This design was run with modified .lib files in place of the original ASAP7 PDK's. Gate delays, capacitances and power were changed (see the excerpt below), so these are not the results of the original ASAP7. The PDK's .lef, .gds and wire RC files are unchanged.

<file path="src/rtl/id_ex_operand_stage_pkg.sv">
// Shared types and encodings for the ID/EX operand stage.
// Forwarding source codes, operand selects and the EX control bundle.
package id_ex_operand_stage_pkg;

  localparam logic [1:0] XLEN_32B = 2'd1;
  localparam logic [1:0] XLEN_64B = 2'd2;

  localparam logic [1:0] FWD_SRC_REG = 2'd0;
  localparam logic [1:0] FWD_SRC_EXM = 2'd1;
  localparam logic [1:0] FWD_SRC_MWB = 2'd2;

  localparam logic SRC_A_RS1 = 1'b0;
  localparam logic SRC_A_PC  = 1'b1;
  localparam logic SRC_B_RS2 = 1'b0;
  localparam logic SRC_B_IMM = 1'b1;

  typedef enum logic [2:0] {
    ALU_ADD  = 3'd0,
    ALU_SUB  = 3'd1,
    ALU_AND  = 3'd2,
    ALU_OR   = 3'd3,
    ALU_XOR  = 3'd4,
    ALU_SLT  = 3'd5,
    ALU_SLTU = 3'd6,
    ALU_SHF  = 3'd7
  } alu_ctl_e;

  typedef struct packed {
    logic       valid;
    logic [4:0] rs1;
    logic [4:0] rs2;
    logic [4:0] rd;
    logic       src_a_sel;
    logic       src_b_sel;
    logic [2:0] alu_op;
    logic [1:0] alu_shift;
    logic       reg_write;
    logic       mem_read;
    logic       mem_write;
  } ex_ctrl_t;

  function automatic logic fwd_hit(
    input logic       vld,
    input logic       we,
    input logic [4:0] rd,
    input logic [4:0] rs
  );
    return vld & we & (rd != 5'd0) & (rd == rs);
  endfunction

endpackage

</file>
<file path="src/rtl/id_ex_operand_stage_fwd_mux.sv">
// Per-operand bypass select: EX/MEM over MEM/WB over register file.
// x0 is never bypassed.
module id_ex_operand_stage_fwd_mux
  import id_ex_operand_stage_pkg::*;
#(
  parameter int W = 32
) (
  input  logic [4:0]   i_rs,
  input  logic [W-1:0] i_rf_data,
  input  logic         i_exm_valid,
  input  logic         i_exm_reg_write,
  input  logic [4:0]   i_exm_rd,
  input  logic [W-1:0] i_exm_data,
  input  logic         i_mwb_valid,
  input  logic         i_mwb_reg_write,
  input  logic [4:0]   i_mwb_rd,
  input  logic [W-1:0] i_mwb_data,
  output logic [W-1:0] o_data,
  output logic [1:0]   o_src
);

  logic exm_hit;
  logic mwb_hit;

  assign exm_hit = fwd_hit(i_exm_valid, i_exm_reg_write,
                           i_exm_rd, i_rs);
  assign mwb_hit = fwd_hit(i_mwb_valid, i_mwb_reg_write,
                           i_mwb_rd, i_rs);

  always_comb begin
    o_data = i_rf_data;
    o_src  = FWD_SRC_REG;
    unique case (1'b1)
      exm_hit: begin
        o_data = i_exm_data;
        o_src  = FWD_SRC_EXM;
      end
      (!exm_hit && mwb_hit): begin
        o_data = i_mwb_data;
        o_src  = FWD_SRC_MWB;
      end
      default: ;
    endcase
  end

endmodule

</file>
<file path="src/rtl/id_ex_operand_stage.sv">
// ID/EX pipeline register with operand bypass and load-use bubble.
// Drives ALU operands and EX control from registered decode fields.
module id_ex_operand_stage
  import id_ex_operand_stage_pkg::*;
#(
  parameter logic [1:0] XLEN = XLEN_32B,
  localparam int W = 1 << (int'(XLEN) + 4)
) (
  input  logic         i_clk,
  input  logic         i_rst,
  input  logic         i_stall,
  input  logic         i_flush,
  input  logic         i_id_valid,
  input  logic [4:0]   i_id_rs1,
  input  logic [4:0]   i_id_rs2,
  input  logic [4:0]   i_id_rd,
  input  logic [W-1:0] i_id_rs1_data,
  input  logic [W-1:0] i_id_rs2_data,
  input  logic [W-1:0] i_id_imm,
  input  logic [W-1:0] i_id_pc,
  input  logic         i_id_src_a_sel,
  input  logic         i_id_src_b_sel,
  input  logic [2:0]   i_id_alu_op,
  input  logic [1:0]   i_id_alu_shift,
  input  logic         i_id_reg_write,
  input  logic         i_id_mem_read,
  input  logic         i_id_mem_write,
  input  logic         i_exm_valid,
  input  logic         i_exm_reg_write,
  input  logic [4:0]   i_exm_rd,
  input  logic [W-1:0] i_exm_alu_out,
  input  logic         i_mwb_valid,
  input  logic         i_mwb_reg_write,
  input  logic [4:0]   i_mwb_rd,
  input  logic [W-1:0] i_mwb_result,
  output logic [W-1:0] o_op_a,
  output logic [W-1:0] o_op_b,
  output logic [2:0]   o_alu_op,
  output logic [1:0]   o_alu_shift,
  output logic [W-1:0] o_store_data,
  output logic         o_ex_valid,
  output logic         o_ex_reg_write,
  output logic         o_ex_mem_read,
  output logic         o_ex_mem_write,
  output logic [4:0]   o_ex_rd,
  output logic         o_load_use_stall
);

  ex_ctrl_t ctrl_q, ctrl_d, id_ctrl;

  logic [W-1:0] rs1_data_q, rs1_data_d;
  logic [W-1:0] rs2_data_q, rs2_data_d;
  logic [W-1:0] imm_q, imm_d;
  logic [W-1:0] pc_q, pc_d;

  logic [W-1:0] rs1_fwd, rs2_fwd;
  logic [1:0]   rs1_src, rs2_src;
  logic [3:0]   unused_fwd_src;

  logic load_use;
  logic load_bubble;
  logic hold;

  assign id_ctrl = {i_id_valid, i_id_rs1, i_id_rs2, i_id_rd,
                    i_id_src_a_sel, i_id_src_b_sel,
                    i_id_alu_op, i_id_alu_shift,
                    i_id_reg_write, i_id_mem_read,
                    i_id_mem_write};

  // Conservative: rs2 compared even when operand B is the immediate.
  assign load_use = ctrl_q.valid & ctrl_q.mem_read
                  & (ctrl_q.rd != 5'd0) & i_id_valid
                  & ((ctrl_q.rd == i_id_rs1)
                  |  (ctrl_q.rd == i_id_rs2));

  assign load_bubble = i_flush | (!i_stall & load_use);
  assign hold        = !i_flush & i_stall;

  always_comb begin
    ctrl_d     = ctrl_q;
    rs1_data_d = rs1_data_q;
    rs2_data_d = rs2_data_q;
    imm_d      = imm_q;
    pc_d       = pc_q;
    unique case (1'b1)
      load_bubble: begin
        ctrl_d     = '0;
        rs1_data_d = '0;
        rs2_data_d = '0;
        imm_d      = '0;
        pc_d       = '0;
      end
      hold: ;
      default: begin
        ctrl_d     = id_ctrl;
        rs1_data_d = i_id_rs1_data;
        rs2_data_d = i_id_rs2_data;
        imm_d      = i_id_imm;
        pc_d       = i_id_pc;
      end
    endcase
  end

  always_ff @(posedge i_clk or posedge i_rst) begin
    if (i_rst) begin
      ctrl_q     <= '0;
      rs1_data_q <= '0;
      rs2_data_q <= '0;
      imm_q      <= '0;
      pc_q       <= '0;
    end else begin
      ctrl_q     <= ctrl_d;
      rs1_data_q <= rs1_data_d;
      rs2_data_q <= rs2_data_d;
      imm_q      <= imm_d;
      pc_q       <= pc_d;
    end
  end

  id_ex_operand_stage_fwd_mux #(.W(W)) u_fwd_rs1 (
    .i_rs            (ctrl_q.rs1),
    .i_rf_data       (rs1_data_q),
    .i_exm_valid     (i_exm_valid),
    .i_exm_reg_write (i_exm_reg_write),
    .i_exm_rd        (i_exm_rd),
    .i_exm_data      (i_exm_alu_out),
    .i_mwb_valid     (i_mwb_valid),
    .i_mwb_reg_write (i_mwb_reg_write),
    .i_mwb_rd        (i_mwb_rd),
    .i_mwb_data      (i_mwb_result),
    .o_data          (rs1_fwd),
    .o_src           (rs1_src)
  );

  id_ex_operand_stage_fwd_mux #(.W(W)) u_fwd_rs2 (
    .i_rs            (ctrl_q.rs2),
    .i_rf_data       (rs2_data_q),
    .i_exm_valid     (i_exm_valid),
    .i_exm_reg_write (i_exm_reg_write),
    .i_exm_rd        (i_exm_rd),
    .i_exm_data      (i_exm_alu_out),
    .i_mwb_valid     (i_mwb_valid),
    .i_mwb_reg_write (i_mwb_reg_write),
    .i_mwb_rd        (i_mwb_rd),
    .i_mwb_data      (i_mwb_result),
    .o_data          (rs2_fwd),
    .o_src           (rs2_src)
  );

  // Source codes are kept for debug visibility only.
  assign unused_fwd_src = {rs1_src, rs2_src};

  assign o_op_a = !ctrl_q.valid ? '0
                : (ctrl_q.src_a_sel == SRC_A_PC) ? pc_q
                : rs1_fwd;
  assign o_op_b = !ctrl_q.valid ? '0
                : (ctrl_q.src_b_sel == SRC_B_IMM) ? imm_q
                : rs2_fwd;
  assign o_store_data = ctrl_q.valid ? rs2_fwd : '0;

  assign o_alu_op         = ctrl_q.alu_op;
  assign o_alu_shift      = ctrl_q.alu_shift;
  assign o_ex_valid       = ctrl_q.valid;
  assign o_ex_reg_write   = ctrl_q.reg_write;
  assign o_ex_mem_read    = ctrl_q.mem_read;
  assign o_ex_mem_write   = ctrl_q.mem_write;
  assign o_ex_rd          = ctrl_q.rd;
  assign o_load_use_stall = load_use;

endmodule

</file>
<file path="config.mk">
export PLATFORM = asap7
export DESIGN_NAME = id_ex_operand_stage
export DESIGN_NICKNAME = d
export VERILOG_FILES = /design/src/rtl/id_ex_operand_stage_pkg.sv /design/src/rtl/id_ex_operand_stage_fwd_mux.sv /design/src/rtl/id_ex_operand_stage.sv
export SDC_FILE = /design/constraint.sdc
export NUM_CORES = 1
export LEC_CHECK = 0
export BUFFER_PORTS_ARGS = -buffer_cell BUFx2_ASAP7_75t_R
export CAP_MARGIN = 25
export CORE_ASPECT_RATIO = 0.8
export CORE_MARGIN = 3
export CORE_UTILIZATION = 40
export CORNER = TC
export CTS_CLUSTER_SIZE = 14
export DETAILED_ROUTE_END_ITERATION = 8
export HOLD_SLACK_MARGIN = 12.0
export SLEW_MARGIN = 0
export SYNTH_ARGS = -nofsm -noshare
export SYNTH_HDL_FRONTEND = slang
export SYNTH_SLANG_ARGS = --single-unit
export TC_NLDM_LIB_FILES = /design/modified/asap7sc7p5t_AO_RVT_TT_nldm_211120.lib /design/modified/asap7sc7p5t_INVBUF_RVT_TT_nldm_220122.lib /design/modified/asap7sc7p5t_OA_RVT_TT_nldm_211120.lib /design/modified/asap7sc7p5t_SIMPLE_RVT_TT_nldm_211120.lib /design/modified/asap7sc7p5t_SEQ_RVT_TT_nldm_220123.lib
export TNS_END_PERCENT = 10
</file>
<file path="constraint.sdc">
# times in ps, capacitances in fF
create_clock -name i_clk -period 620 [get_ports i_clk]
set_input_delay 124 -clock i_clk [delete_from_list [all_inputs] [get_ports i_clk]]
set_output_delay 124 -clock i_clk [all_outputs]
set_load 0.5 [all_outputs]
</file>
<file path="asap7_excerpts/config.mk">
# From asap7/config.mk (excerpt)
# The design's config.mk overrides what is set with ?=.
export DONT_USE_CELLS          = *x1p*_ASAP7* *xp*_ASAP7*
export DONT_USE_CELLS          += SDF* ICG*
export IO_PLACER_H             ?= M4
export IO_PLACER_V             ?= M5
export PLACE_DENSITY ?= 0.60
export MIN_ROUTING_LAYER       ?= M2
export MIN_CLK_ROUTING_LAYER   ?= M4
export MAX_ROUTING_LAYER       ?= M7
</file>
<file path="asap7_excerpts/tech.lef">
# From asap7/lef/asap7_tech_1x_201209.lef (excerpt)
LAYER M1
  TYPE ROUTING ;
  DIRECTION VERTICAL ;
  PITCH 0.036 ;
  WIDTH 0.018 ;
END M1
LAYER M2
  TYPE ROUTING ;
  DIRECTION HORIZONTAL ;
  WIDTH 0.018 ;
  PITCH 0.045 0.036 ;
END M2
LAYER M3
  TYPE ROUTING ;
  DIRECTION VERTICAL ;
  PITCH 0.036 ;
  WIDTH 0.018 ;
END M3
LAYER M4
  TYPE ROUTING ;
  DIRECTION HORIZONTAL ;
  PITCH 0.048 ;
  WIDTH 0.024 ;
END M4
LAYER M5
  TYPE ROUTING ;
  DIRECTION VERTICAL ;
  PITCH 0.048 ;
  WIDTH 0.024 ;
END M5
LAYER M6
  TYPE ROUTING ;
  DIRECTION HORIZONTAL ;
  PITCH 0.064 ;
  WIDTH 0.032 ;
END M6
LAYER M7
  TYPE ROUTING ;
  DIRECTION VERTICAL ;
  PITCH 0.064 ;
  WIDTH 0.032 ;
  TYPE ROUTING ;
  DIRECTION VERTICAL ;
END M7
# From asap7/lef/asap7sc7p5t_28_R_1x_220121a.lef (excerpt)
SITE asap7sc7p5t
  CLASS CORE ;
  SIZE 0.054 BY 0.270 ;
END asap7sc7p5t
</file>
<file path="asap7_excerpts/setRC.tcl">
# From asap7/setRC.tcl (excerpt)
# Resistance in kohm and capacitance in fF, per um of wire. Final timing uses extracted values instead.
set_layer_rc -layer M2 -resistance 4.62311E-02 -capacitance 1.84542E-01
set_layer_rc -layer M3 -resistance 3.63251E-02 -capacitance 1.53955E-01
set_layer_rc -layer M4 -resistance 2.03083E-02 -capacitance 1.89434E-01
set_layer_rc -layer M5 -resistance 1.93005E-02 -capacitance 1.71593E-01
set_layer_rc -layer M6 -resistance 1.18619E-02 -capacitance 1.76146E-01
set_layer_rc -layer M7 -resistance 1.25311E-02 -capacitance 1.47030E-01
set_wire_rc -signal -resistance 3.23151E-02 -capacitance 1.73323E-01
set_wire_rc -clock -resistance 5.13971E-02 -capacitance 1.44549E-01
</file>
<file path="asap7_excerpts/modified/cells.lib">
/* Modified .lib (not the original ASAP7 values) */
/* An excerpt, not the whole library; the values are the modified ones that the flow read. It holds,
   for a selection of cell families, the type with the most instances after synthesis of run 1. It
   also covers part of the worst setup path after layout of run 1. Some of that path's arcs have
   their delay table, with only the index points near the path's slews and loads. Of an arc's
   conditions, only those that set its delay on the path are kept. The other tables are samples, cut
   to their first index points. Units and nominal conditions, the same in each file, are given once.
   Other cells, attributes and tables are omitted. */
/* /design/modified/asap7sc7p5t_AO_RVT_TT_nldm_211120.lib (modified) */
library (asap7sc7p5t_AO_RVT_TT_nldm_211120) {
  delay_model : table_lookup;
  capacitive_load_unit (1,ff);
  leakage_power_unit : "1pW";
  time_unit : "1ps";
  voltage_unit : "1V";
  input_threshold_pct_fall : 50;
  input_threshold_pct_rise : 50;
  nom_voltage : 0.7;
  output_threshold_pct_fall : 50;
  output_threshold_pct_rise : 50;
  slew_lower_threshold_pct_fall : 10;
  slew_lower_threshold_pct_rise : 10;
  slew_upper_threshold_pct_fall : 90;
  slew_upper_threshold_pct_rise : 90;
  lu_table_template (delay_template_7x7_x1) {
    variable_1 : input_net_transition;
    variable_2 : total_output_net_capacitance;
  }
  power_lut_template (power_template_7x7_x1) {
    variable_1 : input_transition_time;
    variable_2 : total_output_net_capacitance;
  }
  cell (AO21x1_ASAP7_75t_R) {
    area : 0.08748;
    leakage_power () {
      value : 257.226;
    }
    pin (Y) {
      direction : output;
      function : "(A1 * A2) + (B)";
      timing () {
        related_pin : "A1";
        timing_sense : positive_unate;
        timing_type : combinational;
        cell_rise (delay_template_7x7_x1) {
          index_1 ("5, 10");
          index_2 ("0.72, 1.44, 2.88");
          values ( \
            "27.4305, 32.8143, 42.5974", \
            "29.2531, 34.6344, 44.4085" \
          );
        }
      }
      internal_power () {
        related_pin : "B";
        when : "(!A1 * !A2)";
        rise_power (power_template_7x7_x1) {
          index_1 ("5, 10, 20");
          index_2 ("0.72, 1.44, 2.88");
          values ( \
            "0.111179, 0.115639, 0.11929", \
            "0.106603, 0.110811, 0.114596", \
            "0.10212, 0.105666, 0.110442" \
          );
        }
      }
    }
    pin (A1) {
      direction : input;
      capacitance : 0.606067;
    }
    pin (A2) {
      direction : input;
      capacitance : 0.621322;
    }
    pin (B) {
      direction : input;
      capacitance : 0.622103;
    }
  }
}
/* /design/modified/asap7sc7p5t_INVBUF_RVT_TT_nldm_220122.lib (modified) */
library (asap7sc7p5t_INVBUF_RVT_TT_nldm_211120) {
  lu_table_template (delay_template_7x7_x1) {
    variable_1 : input_net_transition;
    variable_2 : total_output_net_capacitance;
  }
  cell (BUFx2_ASAP7_75t_R) {
    area : 0.0729;
    leakage_power () {
      value : 272.852;
    }
    pin (Y) {
      direction : output;
      function : "A";
      timing () {
        related_pin : "A";
        timing_sense : positive_unate;
        timing_type : combinational;
        cell_fall (delay_template_7x7_x1) {
          index_1 ("20, 40, 80");
          index_2 ("1.44, 2.88, 5.76");
          values ( \
            "39.5649, 44.5197, 53.1457", \
            "50.2504, 55.4799, 64.2515", \
            "64.99, 70.6242, 79.8473" \
          );
        }
      }
    }
    pin (A) {
      direction : input;
      capacitance : 0.630449;
    }
  }
  cell (BUFx3_ASAP7_75t_R) {
    area : 0.08748;
    pin (Y) {
      direction : output;
      function : "A";
      timing () {
        related_pin : "A";
        timing_sense : positive_unate;
        timing_type : combinational;
        cell_fall (delay_template_7x7_x1) {
          index_1 ("20, 40, 80");
          index_2 ("2.88, 5.76, 11.52");
          values ( \
            "40.2324, 46.4348, 57.2303", \
            "50.7256, 57.1337, 68.2514", \
            "65.2506, 72.0325, 83.5305" \
          );
        }
      }
    }
    pin (A) {
      direction : input;
      capacitance : 0.742916;
    }
  }
  cell (INVx1_ASAP7_75t_R) {
    area : 0.04374;
    leakage_power () {
      value : 61.9021;
    }
    pin (Y) {
      direction : output;
      function : "!A";
      timing () {
        related_pin : "A";
        timing_sense : negative_unate;
        timing_type : combinational;
        cell_rise (delay_template_7x7_x1) {
          index_1 ("5, 10");
          index_2 ("0.72, 1.44, 2.88");
          values ( \
            "8.15044, 11.6127, 18.3791", \
            "10.2652, 13.7068, 20.4292" \
          );
        }
      }
    }
    pin (A) {
      direction : input;
      capacitance : 0.812106;
    }
  }
}
/* /design/modified/asap7sc7p5t_OA_RVT_TT_nldm_211120.lib (modified) */
library (asap7sc7p5t_OA_RVT_TT_nldm_211120) {
  lu_table_template (delay_template_7x7_x1) {
    variable_1 : input_net_transition;
    variable_2 : total_output_net_capacitance;
  }
  cell (OA211x2_ASAP7_75t_R) {
    area : 0.11664;
    pin (Y) {
      direction : output;
      function : "(A1 * B * C) + (A2 * B * C)";
      timing () {
        related_pin : "A2";
        timing_sense : positive_unate;
        timing_type : combinational;
        cell_fall (delay_template_7x7_x1) {
          index_1 ("5, 10, 20, 40");
          index_2 ("1.44, 2.88");
          values ( \
            "62.1689, 69.9906", \
            "64.7874, 72.5858", \
            "70.5132, 78.303", \
            "83.6344, 91.3276" \
          );
        }
      }
    }
    pin (A1) {
      direction : input;
      capacitance : 0.497854;
    }
    pin (A2) {
      direction : input;
      capacitance : 0.527246;
    }
    pin (B) {
      direction : input;
      capacitance : 0.401688;
    }
    pin (C) {
      direction : input;
      capacitance : 0.412543;
    }
  }
  cell (OA21x2_ASAP7_75t_R) {
    area : 0.10206;
    leakage_power () {
      value : 209.83;
    }
    pin (Y) {
      direction : output;
      function : "(A1 * B) + (A2 * B)";
      timing () {
        related_pin : "B";
        timing_sense : positive_unate;
        timing_type : combinational;
        when : "(A1 * !A2)";
        cell_fall (delay_template_7x7_x1) {
          index_1 ("20, 40");
          index_2 ("1.44, 2.88");
          values ( \
            "43.9458, 49.826", \
            "55.9372, 62.041" \
          );
        }
      }
    }
    pin (A1) {
      direction : input;
      capacitance : 0.565778;
    }
    pin (A2) {
      direction : input;
      capacitance : 0.596589;
    }
    pin (B) {
      direction : input;
      capacitance : 0.584107;
    }
  }
}
/* /design/modified/asap7sc7p5t_SIMPLE_RVT_TT_nldm_211120.lib (modified) */
library (asap7sc7p5t_SIMPLE_RVT_TT_nldm_211120) {
  lu_table_template (delay_template_7x7_x1) {
    variable_1 : input_net_transition;
    variable_2 : total_output_net_capacitance;
  }
  power_lut_template (power_template_7x7_x1) {
    variable_1 : input_transition_time;
    variable_2 : total_output_net_capacitance;
  }
  cell (AND3x1_ASAP7_75t_R) {
    area : 0.08748;
    leakage_power () {
      value : 131.996;
    }
    pin (Y) {
      direction : output;
      function : "(A * B * C)";
      timing () {
        related_pin : "A";
        timing_sense : positive_unate;
        timing_type : combinational;
        cell_rise (delay_template_7x7_x1) {
          index_1 ("5, 10, 20");
          index_2 ("0.72, 1.44, 2.88");
          values ( \
            "24.0935, 28.2542, 35.3696", \
            "25.5189, 29.7316, 36.7653", \
            "28.6716, 32.7632, 39.8662" \
          );
        }
      }
      internal_power () {
        related_pin : "C";
        rise_power (power_template_7x7_x1) {
          index_1 ("5, 10, 20");
          index_2 ("0.72, 1.44");
          values ( \
            "0.172108, 0.179616", \
            "0.166449, 0.173612", \
            "0.158105, 0.164604" \
          );
        }
      }
    }
    pin (A) {
      direction : input;
      capacitance : 0.766682;
    }
    pin (B) {
      direction : input;
      capacitance : 0.71892;
    }
    pin (C) {
      direction : input;
      capacitance : 0.717977;
    }
  }
  cell (NAND2x1_ASAP7_75t_R) {
    area : 0.08748;
    leakage_power () {
      value : 156.925;
    }
    pin (Y) {
      direction : output;
      function : "(!A) + (!B)";
      timing () {
        related_pin : "A";
        timing_sense : negative_unate;
        timing_type : combinational;
        cell_rise (delay_template_7x7_x1) {
          index_1 ("5, 10, 20");
          index_2 ("0.72, 1.44");
          values ( \
            "15.4619, 19.8785", \
            "18.0178, 22.5795", \
            "23.4685, 27.9442" \
          );
        }
      }
    }
    pin (A) {
      direction : input;
      capacitance : 1.18822;
    }
    pin (B) {
      direction : input;
      capacitance : 1.1884;
    }
  }
  cell (NOR2x1_ASAP7_75t_R) {
    area : 0.08748;
    leakage_power () {
      value : 175.614;
    }
    pin (Y) {
      direction : output;
      function : "(!A * !B)";
      timing () {
        related_pin : "A";
        timing_sense : negative_unate;
        timing_type : combinational;
        cell_rise (delay_template_7x7_x1) {
          index_1 ("5, 10, 20");
          index_2 ("0.72, 1.44");
          values ( \
            "10.7305, 13.9744", \
            "12.469, 15.7384", \
            "15.2291, 18.8672" \
          );
        }
      }
    }
    pin (A) {
      direction : input;
      capacitance : 1.42193;
    }
    pin (B) {
      direction : input;
      capacitance : 1.4444;
    }
  }
  cell (OR3x2_ASAP7_75t_R) {
    area : 0.10206;
    pin (Y) {
      direction : output;
      function : "(A) + (B) + (C)";
      timing () {
        related_pin : "A";
        timing_sense : positive_unate;
        timing_type : combinational;
        cell_fall (delay_template_7x7_x1) {
          index_1 ("10, 20, 40, 80");
          index_2 ("11.52, 23.04, 46.08");
          values ( \
            "61.1245, 82.8807, 124.499", \
            "64.0042, 85.7537, 127.403", \
            "70.6754, 92.4332, 134.061", \
            "82.2734, 104.054, 145.628" \
          );
        }
      }
    }
    pin (A) {
      direction : input;
      capacitance : 0.762983;
    }
    pin (B) {
      direction : input;
      capacitance : 0.710934;
    }
    pin (C) {
      direction : input;
      capacitance : 0.748806;
    }
  }
  cell (OR4x1_ASAP7_75t_R) {
    area : 0.10206;
    leakage_power () {
      value : 134.129;
    }
    pin (Y) {
      direction : output;
      function : "(A) + (B) + (C) + (D)";
    }
    pin (A) {
      direction : input;
      capacitance : 0.769066;
    }
    pin (B) {
      direction : input;
      capacitance : 0.711893;
    }
    pin (C) {
      direction : input;
      capacitance : 0.706632;
    }
    pin (D) {
      direction : input;
      capacitance : 0.731729;
    }
  }
  cell (TIEHIx1_ASAP7_75t_R) {
    area : 0.04374;
    leakage_power () {
      value : 2.18331;
    }
    pin (H) {
      direction : output;
      function : "1";
    }
  }
  cell (XNOR2x2_ASAP7_75t_R) {
    area : 0.16038;
    pin (Y) {
      direction : output;
      function : "(A * B) + (!A * !B)";
      timing () {
        related_pin : "A";
        timing_sense : negative_unate;
        timing_type : combinational;
        when : "!B";
        cell_fall (delay_template_7x7_x1) {
          index_1 ("20, 40, 80");
          index_2 ("1.44, 2.88");
          values ( \
            "73.9953, 80.9374", \
            "82.9446, 89.8959", \
            "95.4724, 102.397" \
          );
        }
      }
    }
    pin (A) {
      direction : input;
      capacitance : 1.42008;
    }
    pin (B) {
      direction : input;
      capacitance : 1.37291;
    }
  }
  cell (XOR2x2_ASAP7_75t_R) {
    area : 0.16038;
    leakage_power () {
      value : 294.333;
    }
    pin (Y) {
      direction : output;
      function : "(A * !B) + (!A * B)";
    }
    pin (A) {
      direction : input;
      capacitance : 1.34442;
    }
    pin (B) {
      direction : input;
      capacitance : 1.41917;
    }
  }
}
/* /design/modified/asap7sc7p5t_SEQ_RVT_TT_nldm_220123.lib (modified) */
library (asap7sc7p5t_SEQ_RVT_TT_nldm_220123) {
  lu_table_template (delay_template_7x7) {
    variable_1 : input_net_transition;
    variable_2 : total_output_net_capacitance;
  }
  power_lut_template (passive_power_template_7x1) {
    variable_1 : input_transition_time;
  }
  cell (DFFASRHQNx1_ASAP7_75t_R) {
    area : 0.37908;
    leakage_power () {
      value : 617.508;
    }
    pin (QN) {
      direction : output;
      function : "IQN";
      timing () {
        related_pin : "CLK";
        timing_sense : non_unate;
        timing_type : rising_edge;
        cell_rise (delay_template_7x7) {
          index_1 ("20, 40, 80");
          index_2 ("1.44, 2.88, 5.76");
          values ( \
            "83.1172, 94.6268, 113.666", \
            "90.6275, 102.152, 121.196", \
            "101.296, 112.82, 131.865" \
          );
        }
      }
    }
    pin (CLK) {
      direction : input;
      capacitance : 0.449012;
      internal_power () {
        when : "(!D * !RESETN * !SETN * !QN)";
        rise_power (passive_power_template_7x1) {
          index_1 ("5, 10, 20");
          values ( \
            "0.38984, 0.385598, 0.378473" \
          );
        }
      }
    }
    pin (D) {
      direction : input;
      capacitance : 0.544829;
    }
    pin (RESETN) {
      direction : input;
      capacitance : 0.717596;
    }
    pin (SETN) {
      direction : input;
      capacitance : 1.04707;
    }
    ff (IQN,IQNN) {
      clear : "!SETN";
      clocked_on : "CLK";
      next_state : "!D";
      preset : "!RESETN";
    }
  }
}
</file>
The following results are with the modified .lib, not the original.
Word level (Yosys, flattened, before mapping)

Index checks and enable logic that the tools add are counted.

Flip-flop bits (word level): 154
Input bits: 236
Output and inout port bits: 111
Word-level logic and storage cells: 58

Equal/unequal tests: 6
Multiplexer cells: 12
Bitwise logic cells: 16
Reduce and logical (&&, ||, !) cells: 9

Operators with widths:

| kind                | count |
|---|---|
| $pmux W32 S2        | 6 |
| $mux W32            | 5 |
| $pmux W26 S2        | 1 |
| $eq A5 B5 Y1        | 6 |
| $reduce_bool A5 Y1  | 3 |
| $and A1 B1 Y1       | 14 |
| $logic_not A1 Y1    | 4 |
| $logic_and A1 B1 Y1 | 2 |
| $or A1 B1 Y1        | 2 |

Logic depth before layout (Yosys ltp)

Gate-level depths: netlist of run 1.

Word-level depth: 8
Gate-level depth with buffers: 7
Gate-level depth less buffers: 5

Hierarchy

A second synthesis of run 1 with hierarchy kept.

Cell total of the unflattened synthesis: 1470
Area, all modules: 194.599 um^2

Modules (own cells, without submodules):

| module                      | times used | cells each | area each (um^2) | seq. area each (um^2) |
|---|---|---|---|---|
| id_ex_operand_stage         | 1          | 1098       | 140.741          | 58.378 |
| id_ex_operand_stage_fwd_mux | 2          | 186        | 26.929           | 0.000 |

Least setup slack after synthesis of run 1

No wires, ideal clock.

Path type: input to output
Start point: in i_mwb_rd[4]
End point: out o_op_a[0]
Data arrival time: 483.5 ps
Data required time: 496.0 ps
Slack: 12.5 ps
Stages on the path: 6
Path buffers: 1
Cell sequence: OR5x1 NAND3x1 NOR3x1 BUFx2 OA21x2 OA211x2

Longest elaborated chain between the ends: 7
Elaborated cells between the ends (all ways): 8
Classes of those cells: eq/ne (1); mux (3); bitwise (2); reduce/logical (2)

RTL lines:

| item                    | line                              | source |
|---|---|---|
| from (decl)             | id_ex_operand_stage.sv:34         | `input logic [4:0] i_mwb_rd,` |
| $reduce_bool A5 Y1      | id_ex_operand_stage_pkg.sv:48     | `return vld & we & (rd != 5'd0) & (rd == rs);` |
| $and A1 B1 Y1           | id_ex_operand_stage_pkg.sv:48     |  |
| $and A1 B1 Y1 (*)       | id_ex_operand_stage_pkg.sv:48     |  |
| $logic_and A1 B1 Y1 (*) | id_ex_operand_stage_fwd_mux.sv:38 | `(!exm_hit && mwb_hit): begin` |
| $pmux W32 S2 (*)        | id_ex_operand_stage_fwd_mux.sv:33 | `unique case (1'b1)` |
| $mux W32 (*)            | id_ex_operand_stage.sv:154        | `: (ctrl_q.src_a_sel == SRC_A_PC) ? pc_q` |
| $mux W32 (*)            | id_ex_operand_stage.sv:153        | `assign o_op_a = !ctrl_q.valid ? '0` |
| to (decl)               | id_ex_operand_stage.sv:36         | `output logic [W-1:0] o_op_a,` |

Every way passes the cells marked *; elsewhere a longest branch is shown, timed or not.

Worst setup path after layout of run 1

Start point: reg ctrl_q[21] in the netlist's numbering
End point: out o_op_a[26]

Longest elaborated chain between the ends: 7
Elaborated cells between the ends (all ways): 9
Classes of those cells: eq/ne (2); mux (3); bitwise (2); reduce/logical (2)

RTL lines:

| item                   | line                              | source |
|---|---|---|
| from (decl)            | id_ex_operand_stage.sv:49         | `ex_ctrl_t ctrl_q, ctrl_d, id_ctrl;` |
| from (signal assigned) | id_ex_operand_stage.sv:112        | `ctrl_q <= ctrl_d;` |
| $eq A5 B5 Y1           | id_ex_operand_stage_pkg.sv:48     |  |
| $and A1 B1 Y1          | id_ex_operand_stage_pkg.sv:48     |  |
| $logic_not A1 Y1       | id_ex_operand_stage_fwd_mux.sv:38 |  |
| $logic_and A1 B1 Y1    | id_ex_operand_stage_fwd_mux.sv:38 |  |
| $pmux W32 S2 (*)       | id_ex_operand_stage_fwd_mux.sv:33 |  |
| $mux W32 (*)           | id_ex_operand_stage.sv:154        |  |
| $mux W32 (*)           | id_ex_operand_stage.sv:153        |  |

Marked as above.

Use of the excerpt's cells after synthesis of run 1

Cells by type:

| cell             | count | area (um^2) |
|---|---|---|
| AND3x1           | 296   | 25.894 |
| AO21x1           | 218   | 19.071 |
| DFFASRHQNx1      | 154   | 58.378 |
| BUFx2            | 139   | 10.133 |
| INVx1            | 116   | 5.074 |
| OA21x2           | 95    | 9.696 |
| NOR2x1           | 46    | 4.024 |
| OR4x1            | 34    | 3.470 |
| OA211x2          | 33    | 3.849 |
| XOR2x2           | 17    | 2.726 |
| XNOR2x2          | 13    | 2.085 |
| BUFx3            | 7     | 0.612 |
| NAND2x1          | 6     | 0.525 |
| TIEHIx1          | 1     | 0.044 |
| other types (11) | 113   | 12.306 |
| all cells        | 1288  | 157.887 |

Cell delays on the worst setup path of the routed design of run 1

Extracted parasitics: loads include the wires, and delays are computed at the effective capacitance, not at the whole load.

Path type: register to output
Clock arrival at the launching flip-flop: 149.8 ps

Arcs:

| cell        | arc     | edge in and out | input wire delay (ps) | input slew (ps) | fanout | output load (fF) | arc delay (ps) | output arrival (ps) |
|---|---|---|---|---|---|---|---|---|
| DFFASRHQNx1 | CLK->QN | rise->rise      | 0.0                   | 23.1            | 3      | 4.35             | 105.1          | 254.9 |
| XNOR2x2     | A->Y    | rise->fall      | 0.9                   | 72.6            | 1      | 0.92             | 90.6           | 346.4 |
| OR3x2       | A->Y    | fall->fall      | 0.1                   | 21.4            | 6      | 11.68            | 63.2           | 409.7 |
| BUFx3       | A->Y    | fall->fall      | 2.2                   | 57.5            | 6      | 5.25             | 62.3           | 474.1 |
| OR4x1       | C->Y    | fall->fall      | 0.2                   | 30.5            | 1      | 1.62             | 50.4           | 524.7 |
| OA21x2      | B->Y    | fall->fall      | 0.3                   | 24.1            | 1      | 0.57             | 42.8           | 567.8 |
| OA211x2     | A2->Y   | fall->fall      | 0.0                   | 16.9            | 1      | 1.27             | 67.8           | 635.6 |
| BUFx2       | A->Y    | fall->fall      | 0.2                   | 28.9            | 1      | 0.90             | 42.4           | 678.2 |

Data arrival time: 678.4 ps
Data required time: 496.0 ps
Slack: -182.4 ps

The following results are with the modified .lib, not the original.
==> metrics.md, run 1 <==
| Metric | Value |
|---|---|
| Compound-gate portion of the synthesized area | 0.2553 |
| Setup WS pre-CTS | -93.37 ps |
| Largest net degree at the start of global routing | 83 |
| Worst R2R Start | o_ex_rd[0] |
| PortBufs | 346 |
| XOR/XNOR Fraction of Synth Area | 0.03047 |
| Final core utilization | 0.5218 |
| Drt drc | 0 |
| Post-synthesis simple-gate area fraction | 0.2431 |
| Remaining antenna violation count | 0 |
| Clock Tree Buf Depth | 2 |
| Seq/Total Area, Yosys | 0.3697 |
| Reg2reg setup slack | 85 ps |
| Inserted Diodes | 0 |
| Worst-path maximum fanout | 6 |
| IO Pins | 347 |
| CP max stage delay | 105 ps |
| Share of layout cells above drive strength 1 | 0.3527 |
| Clock Pin Slew Worst Setup and Hold Paths | 23 ps |
| Vias in the first global route | 12,980 |
| DIE AREA | 670.6 um^2 |
| Nets@finish | 1,961 |
| Worst R2R End | imm_q[14] |
| Die width | 28.21 um |
| Worst Path Required | 496 ps |
| Failing checks | negative setup slack |
| Fin crit share | 1.294 |
| GR Util All Layers | 0.1105 |
| Most frequent cells in the layout | BUFx2 (303), AND3x1 (296), AO21x1 (217) |
| Final wirelength | 6406 um |
| Placeable Area | 382.6 um^2 |
| Final HPWL DP | 4862 um |
| RSZ-0062 raised after global routing | true |
| Maximum clock frequency | 1.246 GHz |
| Fin. max-slew vios | 0 |
| Num rows | 64 |
| Final setup violation count | 97 |
| HP Class | input port to asynchronous set/reset pin |
| Leak pwr | 297.5 nW |
| Final Hold Viols | 0 |
| Post-DR vias/cell | 8.087 |
| Critical Path, Cell by Cell | XNOR2x2 > OR3x2 > BUFx3 > OR4x1 > OA21x2 > OA211x2 > BUFx2 |
| Synth cell types | 25 |
| R2R cell count | 6 |
| Worst setup path class | flip-flop to primary output |
| Clock insertion delay at the later pin of the skew report | 150 ps |
| Family with the most delay on the worst path | simple AND/OR/NAND/NOR gates |
| Overflow after GRT | 0 |
| Synth-to-layout area growth | 26.44% |
| Synth Instances | 1,288 |
| Commonest non-fill, non-tap cell in the layout | BUFx2 |
| Min Hold Slack | 20.25 ps |
| Router iterations before antenna repair | 4 |
| Total chip power | 0.9361 mW |
| # H-tree levels | 4 |
| First-pass GRT wire length | 8839 um |
| RePlAce Congestion | 0.5919 |
| PnR worst setup slack | -182.4 ps |
| Worst-Margin Slew | 251.7 ps |
| Die span in y | 23.77 um |
| Clock Skew | 9.169 ps |
| Worst setup EP type | primary output |
| Vias | 15,090 |
| Pwr dens | 4689 mW/mm^2 |
| Status | finished, violations left |
| VDD IR max | 2.150 mV |
| Root Buffer | BUFx8 |
| Maxcap violations | 0 |
| Critical path arrival | 678 ps |
| Worst setup SP type | flip-flop |
| CP max-delay cell | DFFASRHQNx1 |
| Post-Synthesis Cell Area | 157.9 um^2 |
| CTS sink cnt | 154 |
| Buffers plus inverters on the worst setup path | 2 |
| #FFs+latches synth | 154 |
| CTS Buf Count | 17 |
| Cells after DPL | 1,826 |
| Starting DRT DRC Count | 496 |
| Largest family of logic cells by synthesized area | compound AO/OA/AOI/OAI gates |
| Period minus WS final | 802.4 ps |
| Initial Utilization | 0.4127 |
| Syn. warnings | 1 |
| Worst slew margin | 0.2136 |
| CTS tree | done |
| Syn Area/Cell | 0.1226 um^2 |
| Post-synthesis adder-cell area fraction | 0 |
| Non-Filler Instances | 1,866 |
| Routed wire per std cell | 3.433 um |
cell type report:
type | instances | area (um^2)
Tie cell | 154 | 6.736
Multi-Input combinational cell | 870 | 83.95
Clock inverter | 8 | 0.4666
Inverter | 116 | 5.205
Clock buffer | 24 | 6.634
Sequential cell | 154 | 58.38
Fill cell | 2201 | 183.0
Timing Repair Buffer | 412 | 34.53
Tap cell | 128 | 3.732
sequential cells by signal, indices dropped and copies added (netlist names):
name,count
ctrl_q,12
imm_q,32
o_alu_op,3
o_alu_shift,2
o_ex_mem_read,1
o_ex_mem_write,1
o_ex_rd,5
o_ex_reg_write,1
o_ex_valid,1
pc_q,32
rs1_data_q,32
rs2_data_q,32
logic make-up (layout without fill, tap and decap cells):
group	count (synthesis)	count (layout)
and+or+nand+nor	428	428
buffers and inverters	263	560
AOI/OAI and AO/OA	412	412
xor gates and xnor gates	30	30
other	1	154
DFF	154	154
routing by layer:
metal  GRT usage  wire length, um
M2        0.2494             2329
M3        0.1707             2403
M4       0.05708              946
M5       0.07572              726
M6             0                0
M7             0                0
synth_stat cells:
master,number,area (um^2)
AND2x2,3,0.2624
AND3x1,296,25.89
AND5x1,4,0.4666
AO21x1,218,19.07
AO32x1,32,3.732
AOI21x1,32,3.732
BUFx2,139,10.13
BUFx3,7,0.6124
BUFx6f,1,0.1458
DFFASRHQNx1,154,58.38
INVx1,116,5.074
NAND2x1,6,0.5249
NAND2x2,1,0.1458
NAND3x1,1,0.1604
NOR2x1,46,4.024
NOR3x1,1,0.1604
OA211x2,33,3.849
OA21x2,95,9.696
OAI21x1,2,0.2333
OR3x1,32,2.799
OR4x1,34,3.470
OR5x1,4,0.4666
TIEHIx1,1,0.04374
XNOR2x2,13,2.085
XOR2x2,17,2.726
through the flow:
stage / TNS (ps) / cell area, um^2
finish: -15121 / 199.6
CTS: -15521 / 199.3
detailed placement: -6282 / 190.2
global route: -16762 / 199.6
floorplan: 0 / 164.6
global placement: -6005 / 190.2
repair_timing:
action	CTS	global route
setup buffers	1	0
gates resized for setup	56	14
endpoints found under the hold margin	41	0
hold buffers	1	0
setup endpoints to repair	97	97
cloned	6	0
pin swaps	38	28
power by group:
part           leakage [nW]  switching [mW]  internal [mW]
clock network          21.2           0.141          0.226
logic                   224           0.114          0.124
registers              52.0          0.0130          0.318
worst min-delay path, stage by stage:
cell   delay (ps)
BUFx2          25
BUFx2          37
INVx4          39
how the worst max path moves through the flow:
| stage | start | cells past startpoint | slack, ps | endpoint |
|---|---|---|---|---|
| after CTS | ctrl_q[21] | 7 | -184 | o_op_a[26] |
| after global routing | ctrl_q[24] | 7 | -198 | o_op_a[2] |
| after floorplan | i_mwb_rd[4] | 6 | 13 | o_op_a[0] |
| after detailed placement | i_mwb_rd[4] | 8 | -93 | o_op_a[2] |
| after global placement | i_mwb_rd[4] | 8 | -87 | o_op_a[2] |
| final | ctrl_q[21] | 7 | -182 | o_op_a[26] |
No activity file was read; power rests on OpenSTA's default activity.
==> inputs of run 2 (changes only) <==
Settings changed: BUFFER_PORTS_ARGS -buffer_cell BUFx2_ASAP7_75t_R to -buffer_cell BUFx4_ASAP7_75t_R, CORE_ASPECT_RATIO 0.8 to default.
The following results are with the modified .lib, not the original.
==> run 2 against run 1 <==
  * First-iteration DRC count fell by 27%
  * Non-clock buffer count rose by 37
  * Largest cell class unchanged
  * Critical endpoint is now o_op_a[1]
  * Clock skew rose by 1.2 ps
  * The flow still finishes with violations (negative setup slack)
==> metrics.md, run 2 (same netlist as run 1, synthesis figures left out) <==
| Metric | Value |
|---|---|
| CTS tree | done |
| Final setup violation count | 97 |
| Failing checks | negative setup slack |
| PortBufs | 346 |
| GR Util All Layers | 0.1052 |
| Worst setup path class | flip-flop to primary output |
| Final Hold Viols | 0 |
| Area of the multi-input gates | 84.48 um^2 |
| Reg area | 58.38 um^2 |
| Overflow after GRT | 0 |
| Critical path arrival | 692 ps |
| Switching share of total power | 0.2885 |
| CTS Buf Count | 17 |
| RePlAce Congestion | 0.5851 |
| DIE AREA | 669.1 um^2 |
| CTS sink cnt | 154 |
| Min Hold Slack | 23.85 ps |
| Combinational power share | 0.298 |
| RSZ-0062 raised after global routing | true |
| HP Class | input port to flip-flop |
| Root Buffer | BUFx4 |
| R2R cell count | 6 |
| Worst slew margin | 0.2420 |
| Maximum clock frequency | 1.225 GHz |
| Worst-path maximum fanout | 15 |
| Num rows | 72 |
| # H-tree levels | 4 |
| Total chip power | 0.8847 mW |
| Nets@finish | 1,998 |
| Leak pwr | 351.5 nW |
| Worst setup EP type | primary output |
| Final core utilization | 0.5545 |
| Most frequent cells in the layout | AND3x1 (296), BUFx4 (296), AO21x1 (217) |
| Placeable Area | 385.3 um^2 |
| Worst Path Required | 496 ps |
| Inserted Diodes | 0 |
| Remaining antenna violation count | 0 |
| Worst-Margin Slew | 242.6 ps |
| Clock Skew | 10.36 ps |
| Post-DR vias/cell | 7.846 |
| Worst hold path depth | 3 |
| Maxcap violations | 0 |
| Worst setup SP type | flip-flop |
| Fin. max-slew vios | 0 |
| Synth-to-layout area growth | 35.31% |
| Pint | 0.6291 mW |
| Clock insertion delay at the later pin of the skew report | 166 ps |
| Starting DRT DRC Count | 364 |
| PnR worst setup slack | -196.1 ps |
| Status | finished, violations left |
| Net Sw Power | 0.2553 mW |
| First-pass GRT wire length | 8575 um |
| Share of layout cells above drive strength 1 | 0.3692 |
| Routed wire per std cell | 3.235 um |
| Fin crit share | 1.316 |
| Initial Utilization | 0.4098 |
| Final HPWL DP | 4631 um |
| Largest net degree at the start of global routing | 113 |
| Pwr dens | 4141 mW/mm^2 |
| Setup_tns | -17,192 ps |
| Setup WS pre-CTS | -87.40 ps |
| Clock Pin Slew Worst Setup and Hold Paths | 32 ps |
| Reg power frac | 0.373 |
| Die width | 25.87 um |
| Vias | 15,050 |
| Clock Tree Buf Depth | 2 |
| Final wirelength | 6205 um |
| Vias in the first global route | 12,810 |
| Clock Power Share | 0.328 |
| Period minus WS final | 816.1 ps |
| IO Pins | 347 |
| Router iterations before antenna repair | 4 |
| VDD IR max | 1.803 mV |
| Die span in y | 25.87 um |
| Drt drc | 0 |
| Fillers | 2,286 |
-- run 2: layer usage --
metal | global-route usage | wire length, um | vias to the layer above
M1 | - | - | 5334
M2 | 0.2309 | 2208 | 8284
M3 | 0.1696 | 2488 | 1144
M4 | 0.05986 | 903 | 279
M5 | 0.06548 | 604 | 8
M6 | 0 | 0 | 0
M7 | 0 | 0 | -
-- run 2: power groups by stage --
stage | registers (mW) | logic (mW) | clock network [mW]
final | 0.330 | 0.264 | 0.290
after global routing | 0.331 | 0.274 | 0.304
after detailed placement | 0.340 | 0.250 | 0
after floorplan | 0.339 | 0.169 | 0
after CTS | 0.330 | 0.256 | 0.294
after global placement | 0.340 | 0.249 | 0
-- run 2: what timing repair did --
action,4_1_cts,5_1_grt
pin swaps,39,44
gates cloned,0,6
endpoints found under the setup margin,98,98
setup buffers,1,5
hold endpoints to repair,40,30
gates resized for setup,74,61
hold buffers,2,28
-- run 2: final cells by class --
cell class | instances | share of cell area
timing repair buffer | 449 | 0.2307
inverter | 116 | 0.02436
tap | 144 | 0.01965
clock buffer | 23 | 0.02232
multi-input combinational | 870 | 0.3954
sequential | 154 | 0.2733
tie | 154 | 0.03153
clock inverter | 8 | 0.002730
-- run 2: worst paths after layout --
check	slack (ps)	to	startpoint
setup / recovery	-196	o_op_a[1]	ctrl_q[21]
hold / removal	24	imm_q[1]	i_id_imm[1]
setup reg to reg	80	imm_q[17]	o_ex_valid
hold reg to reg	89	rs1_data_q[3]	rs1_data_q[3]
max in group asynchronous	343	imm_q[15]	i_rst
min in group asynchronous	51	rs1_data_q[27]	i_rst
-- run 2: critical path: stages (launching register included) --
cell         delay [ps]
DFFASRHQNx1         111
XNOR2x2              88
OR3x2                63
BUFx6f               65
OR4x1                45
OA21x2               37
OA211x2              71
BUFx6f               39
-- run 2: stage by stage --
stage          cell area, um^2  cells
3_5_place_dp             201.2   1845
2_1_floorplan            164.6   1441
4_1_cts                  208.9   1879
3_3_place_gp             201.2   1845
6_report                 213.6   1918
5_1_grt                  213.6   1918
==> inputs of run 3 (changes only) <==
Settings changed: GPL_ROUTABILITY_DRIVEN from default to 0.
Clock period 620 ps to 1030 ps, I/O delays scaled along.
The following results are with the modified .lib, not the original.
==> run 3 against run 2 <==
  * The run now ends clean
  * Via count is 3.1% lower
  * Routed wire length down 2.8%
  * Clock power decreased by 42%
  * Combinational power fell by 44%
  * Cell count down 4.2%
  * Die area unchanged
  * Non-clock buffer count fell by 82
  * Sequential power shrank 40%
  * Sequential share of layout area up 1.7 points
  * Critical path type unchanged
  * Critical path depth unchanged
==> metrics.md, run 3 (same netlist as run 1, synthesis figures left out) <==
| Metric | Value |
|---|---|
| Status | completed |
| Fin crit share | 0.9833 |
| Share of layout cells above drive strength 1 | 0.3349 |
| Router iterations before antenna repair | 4 |
| Area of the multi-input gates | 83.65 um^2 |
| Post-CTS Setup Repair Bufs | 0 |
| Initial Utilization | 0.4098 |
| GR Util All Layers | 0.1041 |
| # hold bufs at CTS | 0 |
| Num rows | 72 |
| Worst setup EP type | primary output |
| R2R cell count | 6 |
| CTS Buf Count | 17 |
| Commonest non-fill, non-tap cell in the layout | BUFx4 |
| Combinational power share | 0.286 |
| Overflow after GRT | 0 |
| Pint | 0.3594 mW |
| Period minus WS final | 1013 ps |
| Clock Pin Slew Worst Setup and Hold Paths | 32 ps |
| Clock Skew | 11.22 ps |
| Placeable Area | 385.3 um^2 |
| Final Hold Viols | 0 |
| Final wirelength | 6032 um |
| Nets@finish | 1,916 |
| IO Pins | 347 |
| Clock Power Share | 0.328 |
| Final setup violation count | 0 |
| DIE AREA | 669.1 um^2 |
| VDD IR max | 1.238 mV |
| Clock Tree Buf Depth | 2 |
| Remaining antenna violation count | 0 |
| Pwr dens | 2562 mW/mm^2 |
| Setup_tns | 0 ps |
| Design area | 201.2 um^2 |
| Worst slew margin | 0.1403 |
| Maxcap violations | 0 |
| Placed Area | 196.1 um^2 |
| Reg power frac | 0.386 |
| Starting DRT DRC Count | 400 |
| Fin. max-slew vios | 0 |
| WL M3 | 2211 um |
| Die width | 25.87 um |
| Net Sw Power | 0.1559 mW |
| Clock insertion delay at the later pin of the skew report | 166 ps |
| HP Class | input port to asynchronous set/reset pin |
| Synth-to-layout area growth | 27.46% |
| Worst setup path class | flip-flop to primary output |
| Inserted Diodes | 0 |
| Final core utilization | 0.5224 |
| Drt drc | 0 |
| Maximum clock frequency | 0.9873 GHz |
| Root Buffer | BUFx4 |
| Routed M2 length | 2215 um |
| CTS sink cnt | 154 |
| First-pass GRT wire length | 8502 um |
| Largest net degree at the start of global routing | 154 |
| Worst R2R Start | o_ex_valid |
| Final HPWL DP | 4473 um |
| PortBufs | 346 |
| Worst Path Required | 824 ps |
| Fillers | 2,259 |
| Post-DR vias/cell | 7.939 |
| Leak pwr | 301.6 nW |
| Vias | 14,580 |
| M4 wire len | 910 um |
| Worst R2R End | pc_q[26] |
| Worst setup SP type | flip-flop |
| Worst-path maximum fanout | 19 |
| Critical path arrival | 807 ps |
| Post-CTS resize count | 0 |
| CTS tree | done |
| Routed wire per std cell | 3.284 um |
| Worst-Margin Slew | 275.1 ps |
| Switching share of total power | 0.3024 |
| Vias in the first global route | 12,670 |
| Most frequent cells in the layout | BUFx4 (346), AND3x1 (296), AO21x1 (217) |
| Reg2reg setup slack | 462 ps |
| # H-tree levels | 4 |
| Reg area | 58.38 um^2 |
| Die span in y | 25.87 um |
## run 3: area by class of cell
class	instances	share of cell area
clock inverter	13	0.005723
tie	154	0.03347
sequential	154	0.2901
inverter	116	0.02586
timing repair buffer	367	0.1893
clock buffer	19	0.01905
multi-input combinational	870	0.4156
tap	144	0.02087
## run 3: worst max path at each step
| stage | from | slack, ps | to | cells after the start |
|---|---|---|---|---|
| floorplan | i_mwb_rd[4] | 259 | o_op_a[0] | 6 |
| finish | ctrl_q[16] | 17 | o_store_data[30] | 7 |
| detailed placement | i_mwb_rd[4] | 57 | o_op_a[2] | 7 |
| global route | ctrl_q[22] | -0.1 | o_op_a[2] | 7 |
| global placement | i_mwb_rd[4] | 64 | o_op_a[2] | 7 |
| CTS | ctrl_q[24] | 8 | o_op_a[2] | 6 |
## run 3: worst max-delay path: stages, from the launching register on
cell         delay (ps)
DFFASRHQNx1         118
XOR2x2               91
AND5x1               59
NAND2x1              78
BUFx3               102
OA21x2               82
OA21x2               43
BUFx4                54
## run 3: layer usage
layer,vias to the layer above,GRT usage,share of wire
M6,0,0,0
M1,5171,-,-
M2,7954,0.2341,0.37
M7,-,0,0
M3,1180,0.1542,0.37
M4,277,0.06277,0.15
M5,2,0.07280,0.11
## run 3: power by group through the flow
stage               clock network, mW  registers, mW  logic, mW
global placement                    0          0.205      0.146
CTS                             0.172          0.199      0.147
floorplan                           0          0.204      0.102
global route                    0.178          0.199      0.153
finish                          0.169          0.199      0.147
detailed placement                  0          0.205      0.147
## run 3: per-stage QoR
stage | instances | setup WS, ps | power, mW | hold slack (ps)
after floorplan | 1441 | 258.5 | 0.3061 | 85.40
after CTS | 1837 | 8.390 | 0.5173 | 71.79
after global placement | 1805 | 63.65 | 0.3508 | 92.88
after global routing | 1837 | -0.09848 | 0.5303 | 59.31
after detailed placement | 1805 | 56.92 | 0.3512 | 95.14
final | 1837 | 17.15 | 0.5156 | 60.89
